[config.mk]
export PLATFORM = asap7
export DESIGN_NAME = traffic_light_driver_flat
export DESIGN_NICKNAME = d
export VERILOG_FILES = /design/src/rtl/traffic_light_driver_if.sv /design/src/rtl/traffic_light_driver.sv /design/src/flat_wrapper.sv
export SDC_FILE = /design/constraint.sdc
export NUM_CORES = 1
export LEC_CHECK = 0
export ABC_AREA = 1
export BUFFER_PORTS_ARGS = -buffer_cell BUFx2_ASAP7_75t_R
export CORE_MARGIN = 1
export CORE_UTILIZATION = 50
export CORNER = BC
export DETAILED_ROUTE_END_ITERATION = 10
export PLACE_DENSITY = 0.72
export REMOVE_ABC_BUFFERS = 1
export SETUP_SLACK_MARGIN = 15.0
export SLEW_MARGIN = 20
export SYNTH_ARGS = -nofsm -noshare
export SYNTH_HDL_FRONTEND = slang
export SYNTH_SLANG_ARGS = --single-unit
[constraint.sdc]
# times in ps, capacitances in fF
create_clock -name clk -period 380 [get_ports clk]
set_input_delay 0 -clock clk [delete_from_list [all_inputs] [get_ports clk]]
set_output_delay 0 -clock clk [all_outputs]
set_load 2 [all_outputs]
[src/rtl/traffic_light_driver_if.sv]
// Phase-in / lamps-out bundle between the sequencer and the lamp driver.
interface traffic_light_driver_if;
  logic [1:0] state;      // 0=NS_GREEN 1=NS_YELLOW 2=EW_GREEN 3=EW_YELLOW
  logic       fault_clr;  // single-cycle request to leave fault mode
  logic [2:0] ns_lamp;    // {red,yellow,green}
  logic [2:0] ew_lamp;    // {red,yellow,green}
  logic       fault;

  // Sequencer side
  modport master (
    output state, fault_clr,
    input  ns_lamp, ew_lamp, fault
  );

  // Lamp-driver side
  modport slave (
    input  state, fault_clr,
    output ns_lamp, ew_lamp, fault
  );
endinterface

[src/rtl/traffic_light_driver.sv]
// Registered lamp driver: decodes the sequencer phase, inserts all-red clearance
// before each green, and latches a flashing-red fault on any illegal phase jump.
module traffic_light_driver #(
  parameter int unsigned ALL_RED_CYCLES = 2,  // 0..255
  parameter int unsigned BLINK_HALF     = 4   // 1..255
) (
  input logic                   clk,
  input logic                   rst,
  traffic_light_driver_if.slave bus
);

  typedef enum logic [1:0] {ModeRun, ModeClear, ModeFault} mode_e;

  localparam logic [2:0] LampRed = 3'b100;
  localparam logic [2:0] LampYel = 3'b010;
  localparam logic [2:0] LampGrn = 3'b001;

  localparam bit         HasClear  = (ALL_RED_CYCLES != 0);
  localparam logic [7:0] ClrInit   = HasClear ? 8'(ALL_RED_CYCLES - 1) : 8'd0;
  localparam logic [7:0] BlinkInit = 8'(BLINK_HALF - 1);
  // Mode entered after reset or fault exit; skips CLEAR when no clearance is configured.
  localparam mode_e      ModeStart = HasClear ? ModeClear : ModeRun;

  mode_e      mode_q, mode_d;
  logic [1:0] prev_q, prev_d;
  logic [7:0] clr_cnt_q, clr_cnt_d;
  logic [7:0] blink_cnt_q, blink_cnt_d;
  logic [2:0] ns_q, ns_d;
  logic [2:0] ew_q, ew_d;
  logic       fault_q, fault_d;

  logic [1:0] prev_inc;
  logic       legal;
  logic       into_green;
  logic [5:0] run_lamps;

  // Phase code to {ns,ew} lamp pattern.
  function automatic logic [5:0] decode(input logic [1:0] st);
    logic [5:0] lamps;
    unique case (st)
      2'd0:    lamps = {LampGrn, LampRed};
      2'd1:    lamps = {LampYel, LampRed};
      2'd2:    lamps = {LampRed, LampGrn};
      default: lamps = {LampRed, LampYel};
    endcase
    return lamps;
  endfunction

  // Sequencer only ever holds its phase or advances by one (mod 4).
  always_comb begin
    prev_inc   = prev_q + 2'd1;
    legal      = (bus.state == prev_q) || (bus.state == prev_inc);
    into_green = ((prev_q == 2'd1) && (bus.state == 2'd2)) ||
                 ((prev_q == 2'd3) && (bus.state == 2'd0));
    run_lamps  = decode(bus.state);
  end

  // Next-state and lamp computation for the RUN / CLEAR / FAULT modes.
  always_comb begin
    mode_d      = mode_q;
    prev_d      = bus.state;
    clr_cnt_d   = clr_cnt_q;
    blink_cnt_d = blink_cnt_q;
    ns_d        = ns_q;
    ew_d        = ew_q;
    fault_d     = fault_q;

    unique case (mode_q)
      ModeRun: begin
        if (!legal) begin
          mode_d      = ModeFault;
          ns_d        = LampRed;
          ew_d        = LampRed;
          fault_d     = 1'b1;
          blink_cnt_d = BlinkInit;
        end else if (into_green && HasClear) begin
          mode_d    = ModeClear;
          ns_d      = LampRed;
          ew_d      = LampRed;
          clr_cnt_d = ClrInit;
        end else begin
          {ns_d, ew_d} = run_lamps;
        end
      end

      ModeClear: begin
        if (!legal) begin
          mode_d      = ModeFault;
          ns_d        = LampRed;
          ew_d        = LampRed;
          fault_d     = 1'b1;
          blink_cnt_d = BlinkInit;
        end else if (clr_cnt_q != 8'd0) begin
          // Legal phase changes here do not restart the count.
          clr_cnt_d = clr_cnt_q - 8'd1;
          ns_d      = LampRed;
          ew_d      = LampRed;
        end else begin
          mode_d       = ModeRun;
          {ns_d, ew_d} = run_lamps;
        end
      end

      ModeFault: begin
        if (bus.fault_clr && (bus.state == 2'd0)) begin
          mode_d    = ModeStart;
          fault_d   = 1'b0;
          clr_cnt_d = ClrInit;
          if (HasClear) begin
            ns_d = LampRed;
            ew_d = LampRed;
          end else begin
            {ns_d, ew_d} = run_lamps;
          end
        end else begin
          // Both red bits blink in lock-step; yellow/green stay dark.
          ns_d = {ns_q[2], 2'b00};
          ew_d = {ns_q[2], 2'b00};
          if (blink_cnt_q == 8'd0) begin
            ns_d[2]     = ~ns_q[2];
            ew_d[2]     = ~ns_q[2];
            blink_cnt_d = BlinkInit;
          end else begin
            blink_cnt_d = blink_cnt_q - 8'd1;
          end
        end
      end

      default: begin
        mode_d      = ModeFault;
        ns_d        = LampRed;
        ew_d        = LampRed;
        fault_d     = 1'b1;
        blink_cnt_d = BlinkInit;
      end
    endcase
  end

  // State and output registers; reset drives lamps all-red immediately.
  always_ff @(posedge clk or posedge rst) begin
    if (rst) begin
      mode_q      <= ModeStart;
      prev_q      <= 2'd0;
      clr_cnt_q   <= ClrInit;
      blink_cnt_q <= 8'd0;
      ns_q        <= LampRed;
      ew_q        <= LampRed;
      fault_q     <= 1'b0;
    end else begin
      mode_q      <= mode_d;
      prev_q      <= prev_d;
      clr_cnt_q   <= clr_cnt_d;
      blink_cnt_q <= blink_cnt_d;
      ns_q        <= ns_d;
      ew_q        <= ew_d;
      fault_q     <= fault_d;
    end
  end

  assign bus.ns_lamp = ns_q;
  assign bus.ew_lamp = ew_q;
  assign bus.fault   = fault_q;

endmodule

[src/flat_wrapper.sv]
// flat-port wrapper written by rule: the top's interface ports become plain ports
module traffic_light_driver_flat 
#(
  parameter int unsigned ALL_RED_CYCLES = 2,           
  parameter int unsigned BLINK_HALF     = 4            
)
  (clk, rst, bus_state, bus_fault_clr, bus_ns_lamp, bus_ew_lamp, bus_fault);
  traffic_light_driver_if bus_i ();
  input logic clk;
  input logic rst;
  input wire logic [$bits(bus_i.state)-1:0] bus_state;
  input wire logic [$bits(bus_i.fault_clr)-1:0] bus_fault_clr;
  output wire logic [$bits(bus_i.ns_lamp)-1:0] bus_ns_lamp;
  output wire logic [$bits(bus_i.ew_lamp)-1:0] bus_ew_lamp;
  output wire logic [$bits(bus_i.fault)-1:0] bus_fault;
  assign bus_i.state = bus_state;
  assign bus_i.fault_clr = bus_fault_clr;
  assign bus_ns_lamp = bus_i.ns_lamp;
  assign bus_ew_lamp = bus_i.ew_lamp;
  assign bus_fault = bus_i.fault;
  traffic_light_driver #(.ALL_RED_CYCLES(ALL_RED_CYCLES), .BLINK_HALF(BLINK_HALF)) u_core (.clk(clk), .rst(rst), .bus(bus_i));
endmodule
[asap7_excerpts/config.mk]
# Some lines of asap7/config.mk
# The design's config.mk overrides what is set with ?=.
export DONT_USE_CELLS          = *x1p*_ASAP7* *xp*_ASAP7*
export DONT_USE_CELLS          += SDF* ICG*
export PLACE_DENSITY ?= 0.60
export MIN_ROUTING_LAYER       ?= M2
export MIN_CLK_ROUTING_LAYER   ?= M4
export MAX_ROUTING_LAYER       ?= M7
[asap7_excerpts/tech.lef]
# Some lines of asap7/lef/asap7_tech_1x_201209.lef
LAYER M2
  TYPE ROUTING ;
  DIRECTION HORIZONTAL ;
  WIDTH 0.018 ;
  PITCH 0.045 0.036 ;
END M2
LAYER M3
  TYPE ROUTING ;
  DIRECTION VERTICAL ;
  PITCH 0.036 ;
  WIDTH 0.018 ;
END M3
LAYER M4
  TYPE ROUTING ;
  DIRECTION HORIZONTAL ;
  PITCH 0.048 ;
  WIDTH 0.024 ;
END M4
LAYER M5
  TYPE ROUTING ;
  DIRECTION VERTICAL ;
  PITCH 0.048 ;
  WIDTH 0.024 ;
END M5
LAYER M6
  TYPE ROUTING ;
  DIRECTION HORIZONTAL ;
  PITCH 0.064 ;
  WIDTH 0.032 ;
END M6
LAYER M7
  TYPE ROUTING ;
  DIRECTION VERTICAL ;
  PITCH 0.064 ;
  WIDTH 0.032 ;
  TYPE ROUTING ;
  DIRECTION VERTICAL ;
END M7
# Some lines of asap7/lef/asap7sc7p5t_28_R_1x_220121a.lef
SITE asap7sc7p5t
  CLASS CORE ;
  SIZE 0.054 BY 0.270 ;
END asap7sc7p5t
[asap7_excerpts/setRC.tcl]
# Some lines of asap7/setRC.tcl
# kohm/um and fF/um, for estimates until the routed wires are extracted.
set_layer_rc -layer M2 -resistance 4.62311E-02 -capacitance 1.84542E-01
set_layer_rc -layer M3 -resistance 3.63251E-02 -capacitance 1.53955E-01
set_layer_rc -layer M4 -resistance 2.03083E-02 -capacitance 1.89434E-01
set_layer_rc -layer M5 -resistance 1.93005E-02 -capacitance 1.71593E-01
set_layer_rc -layer M6 -resistance 1.18619E-02 -capacitance 1.76146E-01
set_layer_rc -layer M7 -resistance 1.25311E-02 -capacitance 1.47030E-01
set_wire_rc -signal -resistance 3.23151E-02 -capacitance 1.73323E-01
set_wire_rc -clock -resistance 5.13971E-02 -capacitance 1.44549E-01
[asap7_excerpts/cells.lib]
/* Parts of the Liberty data used for synthesis and timing (excerpt, values as in the source). It
   holds, for a selection of cell families, the type with the most total area after synthesis. Some
   cells of the worst setup path after layout are included. Some of that path's arcs have their
   delay table, with only the index points near the path's slews and loads. Further tables are
   examples, with their first few index points only. All files have the units and conditions of the
   first. Everything else is left out. */
/* asap7/lib/NLDM/asap7sc7p5t_INVBUF_RVT_FF_nldm_220122.lib.gz */
library (asap7sc7p5t_INVBUF_RVT_FF_nldm_211120) {
  delay_model : table_lookup;
  capacitive_load_unit (1,ff);
  leakage_power_unit : "1pW";
  time_unit : "1ps";
  voltage_unit : "1V";
  nom_temperature : 0;
  nom_voltage : 0.77;
  operating_conditions (PVT_0P77V_0C) {
    process : 1;
    temperature : 0;
    voltage : 0.77;
  }
  lu_table_template (delay_template_7x7_x1) {
    variable_1 : input_net_transition;
    variable_2 : total_output_net_capacitance;
  }
  cell (INVx1_ASAP7_75t_R) {
    area : 0.04374;
    leakage_power () {
      value : 32.6162;
    }
    pin (Y) {
      direction : output;
      function : "!A";
    }
    pin (A) {
      direction : input;
      capacitance : 0.683716;
      rise_capacitance : 0.683678;
      fall_capacitance : 0.683716;
    }
  }
  cell (INVx5_ASAP7_75t_R) {
    area : 0.10206;
    pin (Y) {
      direction : output;
      function : "!A";
      timing () {
        related_pin : "A";
        timing_sense : negative_unate;
        timing_type : combinational;
        cell_rise (delay_template_7x7_x1) {
          index_1 ("20, 40");
          index_2 ("11.52, 23.04");
          values ( \
            "14.3689, 20.7439", \
            "19.1328, 27.262" \
          );
        }
      }
    }
    pin (A) {
      direction : input;
      capacitance : 3.22842;
      rise_capacitance : 3.22842;
      fall_capacitance : 3.22213;
    }
  }
}
/* asap7/lib/NLDM/asap7sc7p5t_OA_RVT_FF_nldm_211120.lib.gz */
library (asap7sc7p5t_OA_RVT_FF_nldm_211120) {
  lu_table_template (delay_template_7x7_x1) {
    variable_1 : input_net_transition;
    variable_2 : total_output_net_capacitance;
  }
  cell (OAI21x1_ASAP7_75t_R) {
    area : 0.11664;
    leakage_power () {
      value : 91.5746;
    }
    pin (Y) {
      direction : output;
      function : "(!A1 * !A2) + (!B)";
      timing () {
        related_pin : "A2";
        timing_sense : negative_unate;
        timing_type : combinational;
        cell_fall (delay_template_7x7_x1) {
          index_1 ("20, 40");
          index_2 ("1.44, 2.88");
          values ( \
            "10.1542, 13.3661", \
            "12.3779, 16.1787" \
          );
        }
      }
    }
    pin (A1) {
      direction : input;
      capacitance : 1.23921;
      rise_capacitance : 1.23921;
      fall_capacitance : 1.22492;
    }
    pin (A2) {
      direction : input;
      capacitance : 1.07892;
      rise_capacitance : 1.07761;
      fall_capacitance : 1.07892;
    }
    pin (B) {
      direction : input;
      capacitance : 1.37889;
      rise_capacitance : 1.37827;
      fall_capacitance : 1.37889;
    }
  }
}
/* asap7/lib/NLDM/asap7sc7p5t_SIMPLE_RVT_FF_nldm_211120.lib.gz */
library (asap7sc7p5t_SIMPLE_RVT_FF_nldm_250407) {
  lu_table_template (delay_template_7x7) {
    variable_1 : input_net_transition;
    variable_2 : total_output_net_capacitance;
  }
  cell (NAND2x1_ASAP7_75t_R) {
    area : 0.08748;
    cell_leakage_power : 73.0228;
    leakage_power () {
      value : 73.0228;
    }
    pin (Y) {
      direction : output;
      function : "(!A) + (!B)";
    }
    pin (A) {
      direction : input;
      capacitance : 1.07898;
      rise_capacitance : 1.07898;
      fall_capacitance : 1.04531;
    }
    pin (B) {
      direction : input;
      capacitance : 1.08055;
      rise_capacitance : 1.07894;
      fall_capacitance : 1.08055;
    }
  }
  cell (NAND2x2_ASAP7_75t_R) {
    area : 0.1458;
    pin (Y) {
      direction : output;
      function : "(!A) + (!B)";
      timing () {
        related_pin : "A";
        timing_sense : negative_unate;
        timing_type : combinational;
        cell_rise (delay_template_7x7) {
          index_1 ("20, 40");
          index_2 ("1.44, 2.88, 5.76");
          values ( \
            "12.2252, 14.6549, 18.7669", \
            "16.3774, 19.5022, 24.8643" \
          );
        }
      }
    }
    pin (A) {
      direction : input;
      capacitance : 2.09909;
      rise_capacitance : 2.09909;
      fall_capacitance : 2.03619;
    }
    pin (B) {
      direction : input;
      capacitance : 2.22176;
      rise_capacitance : 2.21795;
      fall_capacitance : 2.22176;
    }
  }
  cell (NOR2x1_ASAP7_75t_R) {
    area : 0.08748;
    cell_leakage_power : 45.8729;
    leakage_power () {
      value : 45.8729;
    }
    pin (Y) {
      direction : output;
      function : "(!A * !B)";
    }
    pin (A) {
      direction : input;
      capacitance : 1.08944;
      rise_capacitance : 1.05275;
      fall_capacitance : 1.08944;
    }
    pin (B) {
      direction : input;
      capacitance : 1.10419;
      rise_capacitance : 1.10419;
      fall_capacitance : 1.10223;
    }
  }
  cell (NOR2x2_ASAP7_75t_R) {
    area : 0.1458;
    pin (Y) {
      direction : output;
      function : "(!A * !B)";
      timing () {
        related_pin : "A";
        timing_sense : negative_unate;
        timing_type : combinational;
        cell_rise (delay_template_7x7) {
          index_1 ("10, 20");
          index_2 ("1.44, 2.88, 5.76");
          values ( \
            "8.0315, 10.0268, 13.8147", \
            "9.58337, 11.9701, 16.1739" \
          );
        }
      }
      timing () {
        related_pin : "B";
        timing_sense : negative_unate;
        timing_type : combinational;
        cell_rise (delay_template_7x7) {
          index_1 ("10, 20, 40");
          index_2 ("5.76, 11.52");
          values ( \
            "13.4041, 20.9057", \
            "16.54, 24.08", \
            "21.14, 30.3126" \
          );
        }
        cell_fall (delay_template_7x7) {
          index_1 ("20, 40");
          index_2 ("11.52, 23.04");
          values ( \
            "22.679, 36.2024", \
            "28.7236, 42.6161" \
          );
        }
      }
    }
    pin (A) {
      direction : input;
      capacitance : 2.10831;
      rise_capacitance : 2.03878;
      fall_capacitance : 2.10831;
    }
    pin (B) {
      direction : input;
      capacitance : 2.22658;
      rise_capacitance : 2.22658;
      fall_capacitance : 2.22236;
    }
  }
}
/* asap7/lib/NLDM/asap7sc7p5t_SEQ_RVT_FF_nldm_220123.lib */
library (asap7sc7p5t_SEQ_RVT_FF_nldm_220123) {
  lu_table_template (delay_template_7x7) {
    variable_1 : input_net_transition;
    variable_2 : total_output_net_capacitance;
  }
  power_lut_template (passive_power_template_7x1) {
    variable_1 : input_transition_time;
  }
  cell (DFFASRHQNx1_ASAP7_75t_R) {
    area : 0.37908;
    leakage_power () {
      value : 190.671;
    }
    pin (QN) {
      direction : output;
      function : "IQN";
      timing () {
        related_pin : "CLK";
        timing_sense : non_unate;
        timing_type : rising_edge;
        cell_rise (delay_template_7x7) {
          index_1 ("20, 40, 80");
          index_2 ("5.76, 11.52, 23.04, 46.08");
          values ( \
            "60.2201, 76.7139, 107.432, 168.159", \
            "64.1477, 80.6348, 111.372, 172.001", \
            "69.2883, 85.7843, 116.456, 177.253" \
          );
        }
      }
    }
    pin (CLK) {
      direction : input;
      capacitance : 0.503152;
      rise_capacitance : 0.503152;
      fall_capacitance : 0.502958;
      internal_power () {
        when : "(!D * !RESETN * !SETN * !QN)";
        rise_power (passive_power_template_7x1) {
          index_1 ("5, 10");
          values ( \
            "0.3345, 0.32966" \
          );
        }
      }
    }
    pin (D) {
      direction : input;
      capacitance : 0.623429;
      rise_capacitance : 0.623429;
      fall_capacitance : 0.620511;
    }
    pin (RESETN) {
      direction : input;
      capacitance : 0.802909;
      rise_capacitance : 0.802909;
      fall_capacitance : 0.800303;
    }
    pin (SETN) {
      direction : input;
      capacitance : 1.16446;
      rise_capacitance : 1.16211;
      fall_capacitance : 1.16446;
    }
    ff (IQN,IQNN) {
      clear : "!SETN";
      clocked_on : "CLK";
      next_state : "!D";
      preset : "!RESETN";
    }
  }
}
Use of the excerpt's cells after synthesis
{ "synth_cells_by_type": {"columns": ["cell_type", "n", "area_um2"], "rows": [
  ["DFFASRHQNx1", 27, 10.235],
  ["NAND2x1", 37, 3.237],
  ["NOR2x1", 23, 2.012],
  ["OAI21x1", 16, 1.866],
  ["NAND2x2", 10, 1.458],
  ["INVx1", 28, 1.225],
  ["NOR2x2", 6, 0.875],
  ["INVx5", 1, 0.102],
  ["types not in the excerpt (15)", 57, 6.896],
  ["total", 205, 27.906]
]} }

Slew, load and delay along the final worst setup path
Extracted parasitics: loads include the wires, and delays are computed at the effective capacitance, not at the whole load.
{ "layout_launch": {"path_kind": "flip-flop to flip-flop", "launch_clk_at_ps": 37.2} }
{ "layout_arcs": {"columns": ["cell_type", "arc", "edges", "input_wire_delay_ps", "input_transition_ps", "fanout", "load_cap_fF", "arc_delay_ps"], "rows": [
  ["DFFASRHQNx1", "CLK->QN", "rise->rise", 0.0, 32.4, 7, 12.54, 81.3],
  ["INVx8", "A->Y", "rise->fall", 1.2, 85.2, 7, 8.35, 13.3],
  ["NOR2x2", "B->Y", "fall->rise", 1.6, 21.7, 6, 8.28, 19.9],
  ["INVx6", "A->Y", "rise->fall", 0.9, 38.1, 5, 7.26, 11.1],
  ["NOR2x2", "A->Y", "fall->rise", 0.6, 15.3, 4, 5.75, 14.9],
  ["NOR2x2", "B->Y", "rise->fall", 0.3, 21.2, 8, 13.06, 24.3],
  ["INVx5", "A->Y", "fall->rise", 0.8, 39.6, 11, 13.41, 19.1],
  ["OAI21x1", "A2->Y", "rise->fall", 3.5, 29.9, 1, 2.10, 12.8],
  ["NAND2x2", "A->Y", "fall->rise", 0.2, 23.2, 1, 0.69, 11.6]
]} }
{ "layout_capture": {"arrival_ps": 254.7, "t_required_ps": 405.8, "slack_ps": 151.1} }

==> summary.txt <==
Status
  – Status: complete, no violations

Power and ir drop
  – PnR Total Power: 435 µW
  – Cell Int Power: 224 µW
  – NetSw: 210 µW
  – Sw Ratio: 48.4%
  – Clock Power Share: 10.5%
  – Comb pwr share: 57.1%
  – Leak: 0.0162 µW
  – Power Dens Cells: 13700 mW/mm²
  – Sequential Power Share: 32.4%
  – Peak supply drop: 2600 µV

Route
  – TritonRoute pass-1 iters: 3
  – Drt wl/cell: 1.28 µm
  – Wirelength, routed: 391 µm
  – Via/cell ratio: 5.43
  – Initial DRC Count: 30
  – Remaining antenna violation count: 0
  – Vias: 1656
  – Drc violations: 0

Run
  – MaxCap Viol Count: 0

STA
  – Endpoints failing setup: 0
  – RSZ-0062 raised after global routing: false
  – Rel. slew slack: 45.4%
  – Period utilization: 60.2%
  – Worst clock skew: 3.64 ps
  – Worst Slack Setup Final: 151 ps
  – Slew @ Worst Pin: 175 ps
  – Final hold vios: 0
  – Period minus WS final: 229 ps
  – Maximum clock rate: 4.37 GHz
  – Fin Setup TNS: 0 ps
  – Pins Over Slew Limit: 0

Clock network
  – CTS Root Cell: BUFx2
  – Sinks on Clock Net: 27
  – H-Tree Depth: 1
  – PostCTS Resize Cnt: 0
  – CTS Buf Count: 3
  – TritonCTS clock tree: done
  – Clock latency on the worst-skew pair: 38 ps
  – CTS max path bufs: 2
  – Clock transition at path regs: 32 ps

GRT
  – Largest net degree at the start of global routing: 28
  – First-pass GRT wire length: 673 µm
  – Total grt overflow: 0
  – Vias in the first global route: 1534
  – GRT Util Overall: 5.95%

Die
  – Die Span Y: 9.47 µm
  – Die area: 89.7 µm²
  – Starting Density: 51.7%
  – Num rows: 27
  – Core area: 53.9 µm²
  – Die width: 9.47 µm
  – # IOs: 12

Critical path
  – Worst-path fanout max: 11
  – Crit path max-delay family: flip-flops
  – Critical Path End Type: register
  – Crit path cell chain: INVx8, NOR2x2, INVx6, NOR2x2, NOR2x2, INVx5, OAI21x1, NAND2x2
  – Critical Path RT: 406 ps
  – Most used cell, CP: NOR2x2
  – Crit path DAT: 255 ps
  – Critical Path Source Type: register
  – CP Buf/Inv Count: 3
  – Slowest stage cell, crit path: DFFASRHQNx1
  – Largest stage delay on the critical path: 81 ps
  – Critical path class: register to register

Synthesis
  – Syn. warnings: 1
  – Sequential-to-total area share from yosys stat: 36.7%
  – FFs w/ async S/R, synth: 100%
  – Distinct cells, synth: 23
  – Synthesized netlist cell count: 205
  – Synthesized area: 27.9 µm²
  – Post-synthesis register bit count: 27
  – Post-synth top flop: DFFASRHQNx1
  – Syn avg cell area: 0.136 µm²

Placed design
  – RD Place Congestion: 0.541
  – Post-DP HPWL: 310 µm
  – Port bufs: 11
  – DP Worst Slack: 158 ps

Final layout
  – Util after Layout: 58.7%
  – Diodes inserted: 0
  – # nets final: 257
  – Share of layout cells above drive strength 1: 25.1%
  – Layout area overhead: 13.4%

Hold path
  – HP Class: primary input to async pin
metal layers:
layer	wire [µm]	GRT usage (%)
M2	162	13.7
M6	0	0
M7	0	0
M3	200	12.1
M5	8	1.79
M4	20	1.39
metrics by stage:
step	area, µm²	hold WS [ps]	instances
final	31.7	0.844	305
after global routing	31.7	2.53	305
after CTS	31.7	2.89	305
after detailed placement	30.8	5.32	293
after global placement	30.8	5.10	293
after floorplan	28.4	-9.97	228
power by group through the flow:
| stage | Combinational (µW) | Clock (µW) | Sequential, µW |
|---|---|---|---|
| 6_report | 248 | 45.6 | 141 |
| 5_1_grt | 260 | 49.5 | 143 |
| 4_1_cts | 249 | 47.0 | 141 |
| 3_5_place_dp | 247 | 0 | 144 |
| 3_3_place_gp | 246 | 0 | 144 |
| 2_1_floorplan | 224 | 0 | 141 |
placed cells by master (no fill, tap or decap):
cell type	netlist	routed
NAND2x1	37	37
INVx1	28	28
DFFASRHQNx1	27	27
TIEHIx1	1	27
NOR2x1	23	23
BUFx2	0	23
OAI21x1	16	16
AOI21x1	10	10
NAND2x2	10	10
NAND3x1	9	9
AO21x1	9	9
XOR2x2	7	7
NOR2x2	6	6
OA21x2	5	5
INVx2	3	3
AND3x2	3	3
AND2x2	2	2
AND3x1	2	2
INVx8	1	1
INVx6	1	1
INVx5	1	1
OR2x2	1	1
worst paths after layout:
| path | startpoint | endpoint | slack [ps] | depth (start not counted) |
|---|---|---|---|---|
| setup / recovery | u_core.mode_q[1] | u_core.clr_cnt_q[3] | 151 | 8 |
| hold / removal | rst | u_core.blink_cnt_q[2] | 0.8 | 2 |
| setup reg to reg | u_core.mode_q[1] | u_core.clr_cnt_q[3] | 151 | 8 |
| hold reg to reg | u_core.clr_cnt_q[7] | u_core.clr_cnt_q[7] | 38 | 1 |
| max in group asynchronous | rst | u_core.bus.ew_lamp[2] | 316 | 2 |
| min in group clk | bus_state[1] | u_core.prev_q[1] | 5 | 4 |
final cells by class:
class                           instances  area [µm²]
Timing Repair Buffer                   19        1.39
Inverter                               34        1.76
Tie cell                               27        1.18
Fill cell                             292        22.3
Sequential cell                        27        10.2
Tap cell                               54        1.57
Multi-Input combinational cell        140        15.2
Clock buffer                            4       0.292
cell families (layout without fill, tap and decap cells):
logic type	Yosys count	after routing	share of synthesized area, %
compound gates	40	40	15.5
simple gates	93	93	35.0
other cells	1	27	0.157
flops	27	27	36.7
buf+inv	37	57	8.62
xor+xnor	7	7	4.02
synthesized netlist by cell type, types with 2 or more instances:
| cell | n | area share [%] |
|---|---|---|
| NAND3x1 | 9 | 5.2 |
| NOR2x1 | 23 | 7.2 |
| AOI21x1 | 10 | 4.2 |
| OAI21x1 | 16 | 6.7 |
| AND2x2 | 2 | 0.63 |
| OA21x2 | 5 | 1.8 |
| BUFx12f | 2 | 1.9 |
| DFFASRHQNx1 | 27 | 37 |
| INVx2 | 3 | 0.63 |
| AO21x1 | 9 | 2.8 |
| NOR2x2 | 6 | 3.1 |
| NAND2x1 | 37 | 12 |
| AND3x1 | 2 | 0.63 |
| NAND2x2 | 10 | 5.2 |
| INVx1 | 28 | 4.4 |
| AND3x2 | 3 | 1.1 |
| XOR2x2 | 7 | 4.0 |
registers in the layout, indices dropped and copies added, names as in the netlist:
name                flops
u_core.blink_cnt_q      8
u_core.bus.ew_lamp      3
u_core.bus.fault        1
u_core.bus.ns_lamp      3
u_core.clr_cnt_q        8
u_core.mode_q           2
u_core.prev_q           2
timing repair:
action / CTS / global route
hold buffers: 8 / 0
setup buffers: 0 / 0
endpoints found under the hold margin: 7 / 0
worst reg2reg max path, stage by stage (launching register included):
cell	delay [ps]
DFFASRHQNx1	81
INVx8	15
NOR2x2	21
INVx6	12
NOR2x2	16
NOR2x2	25
INVx5	20
OAI21x1	16
NAND2x2	12
Note: power is estimated with default switching activity, not from simulation.
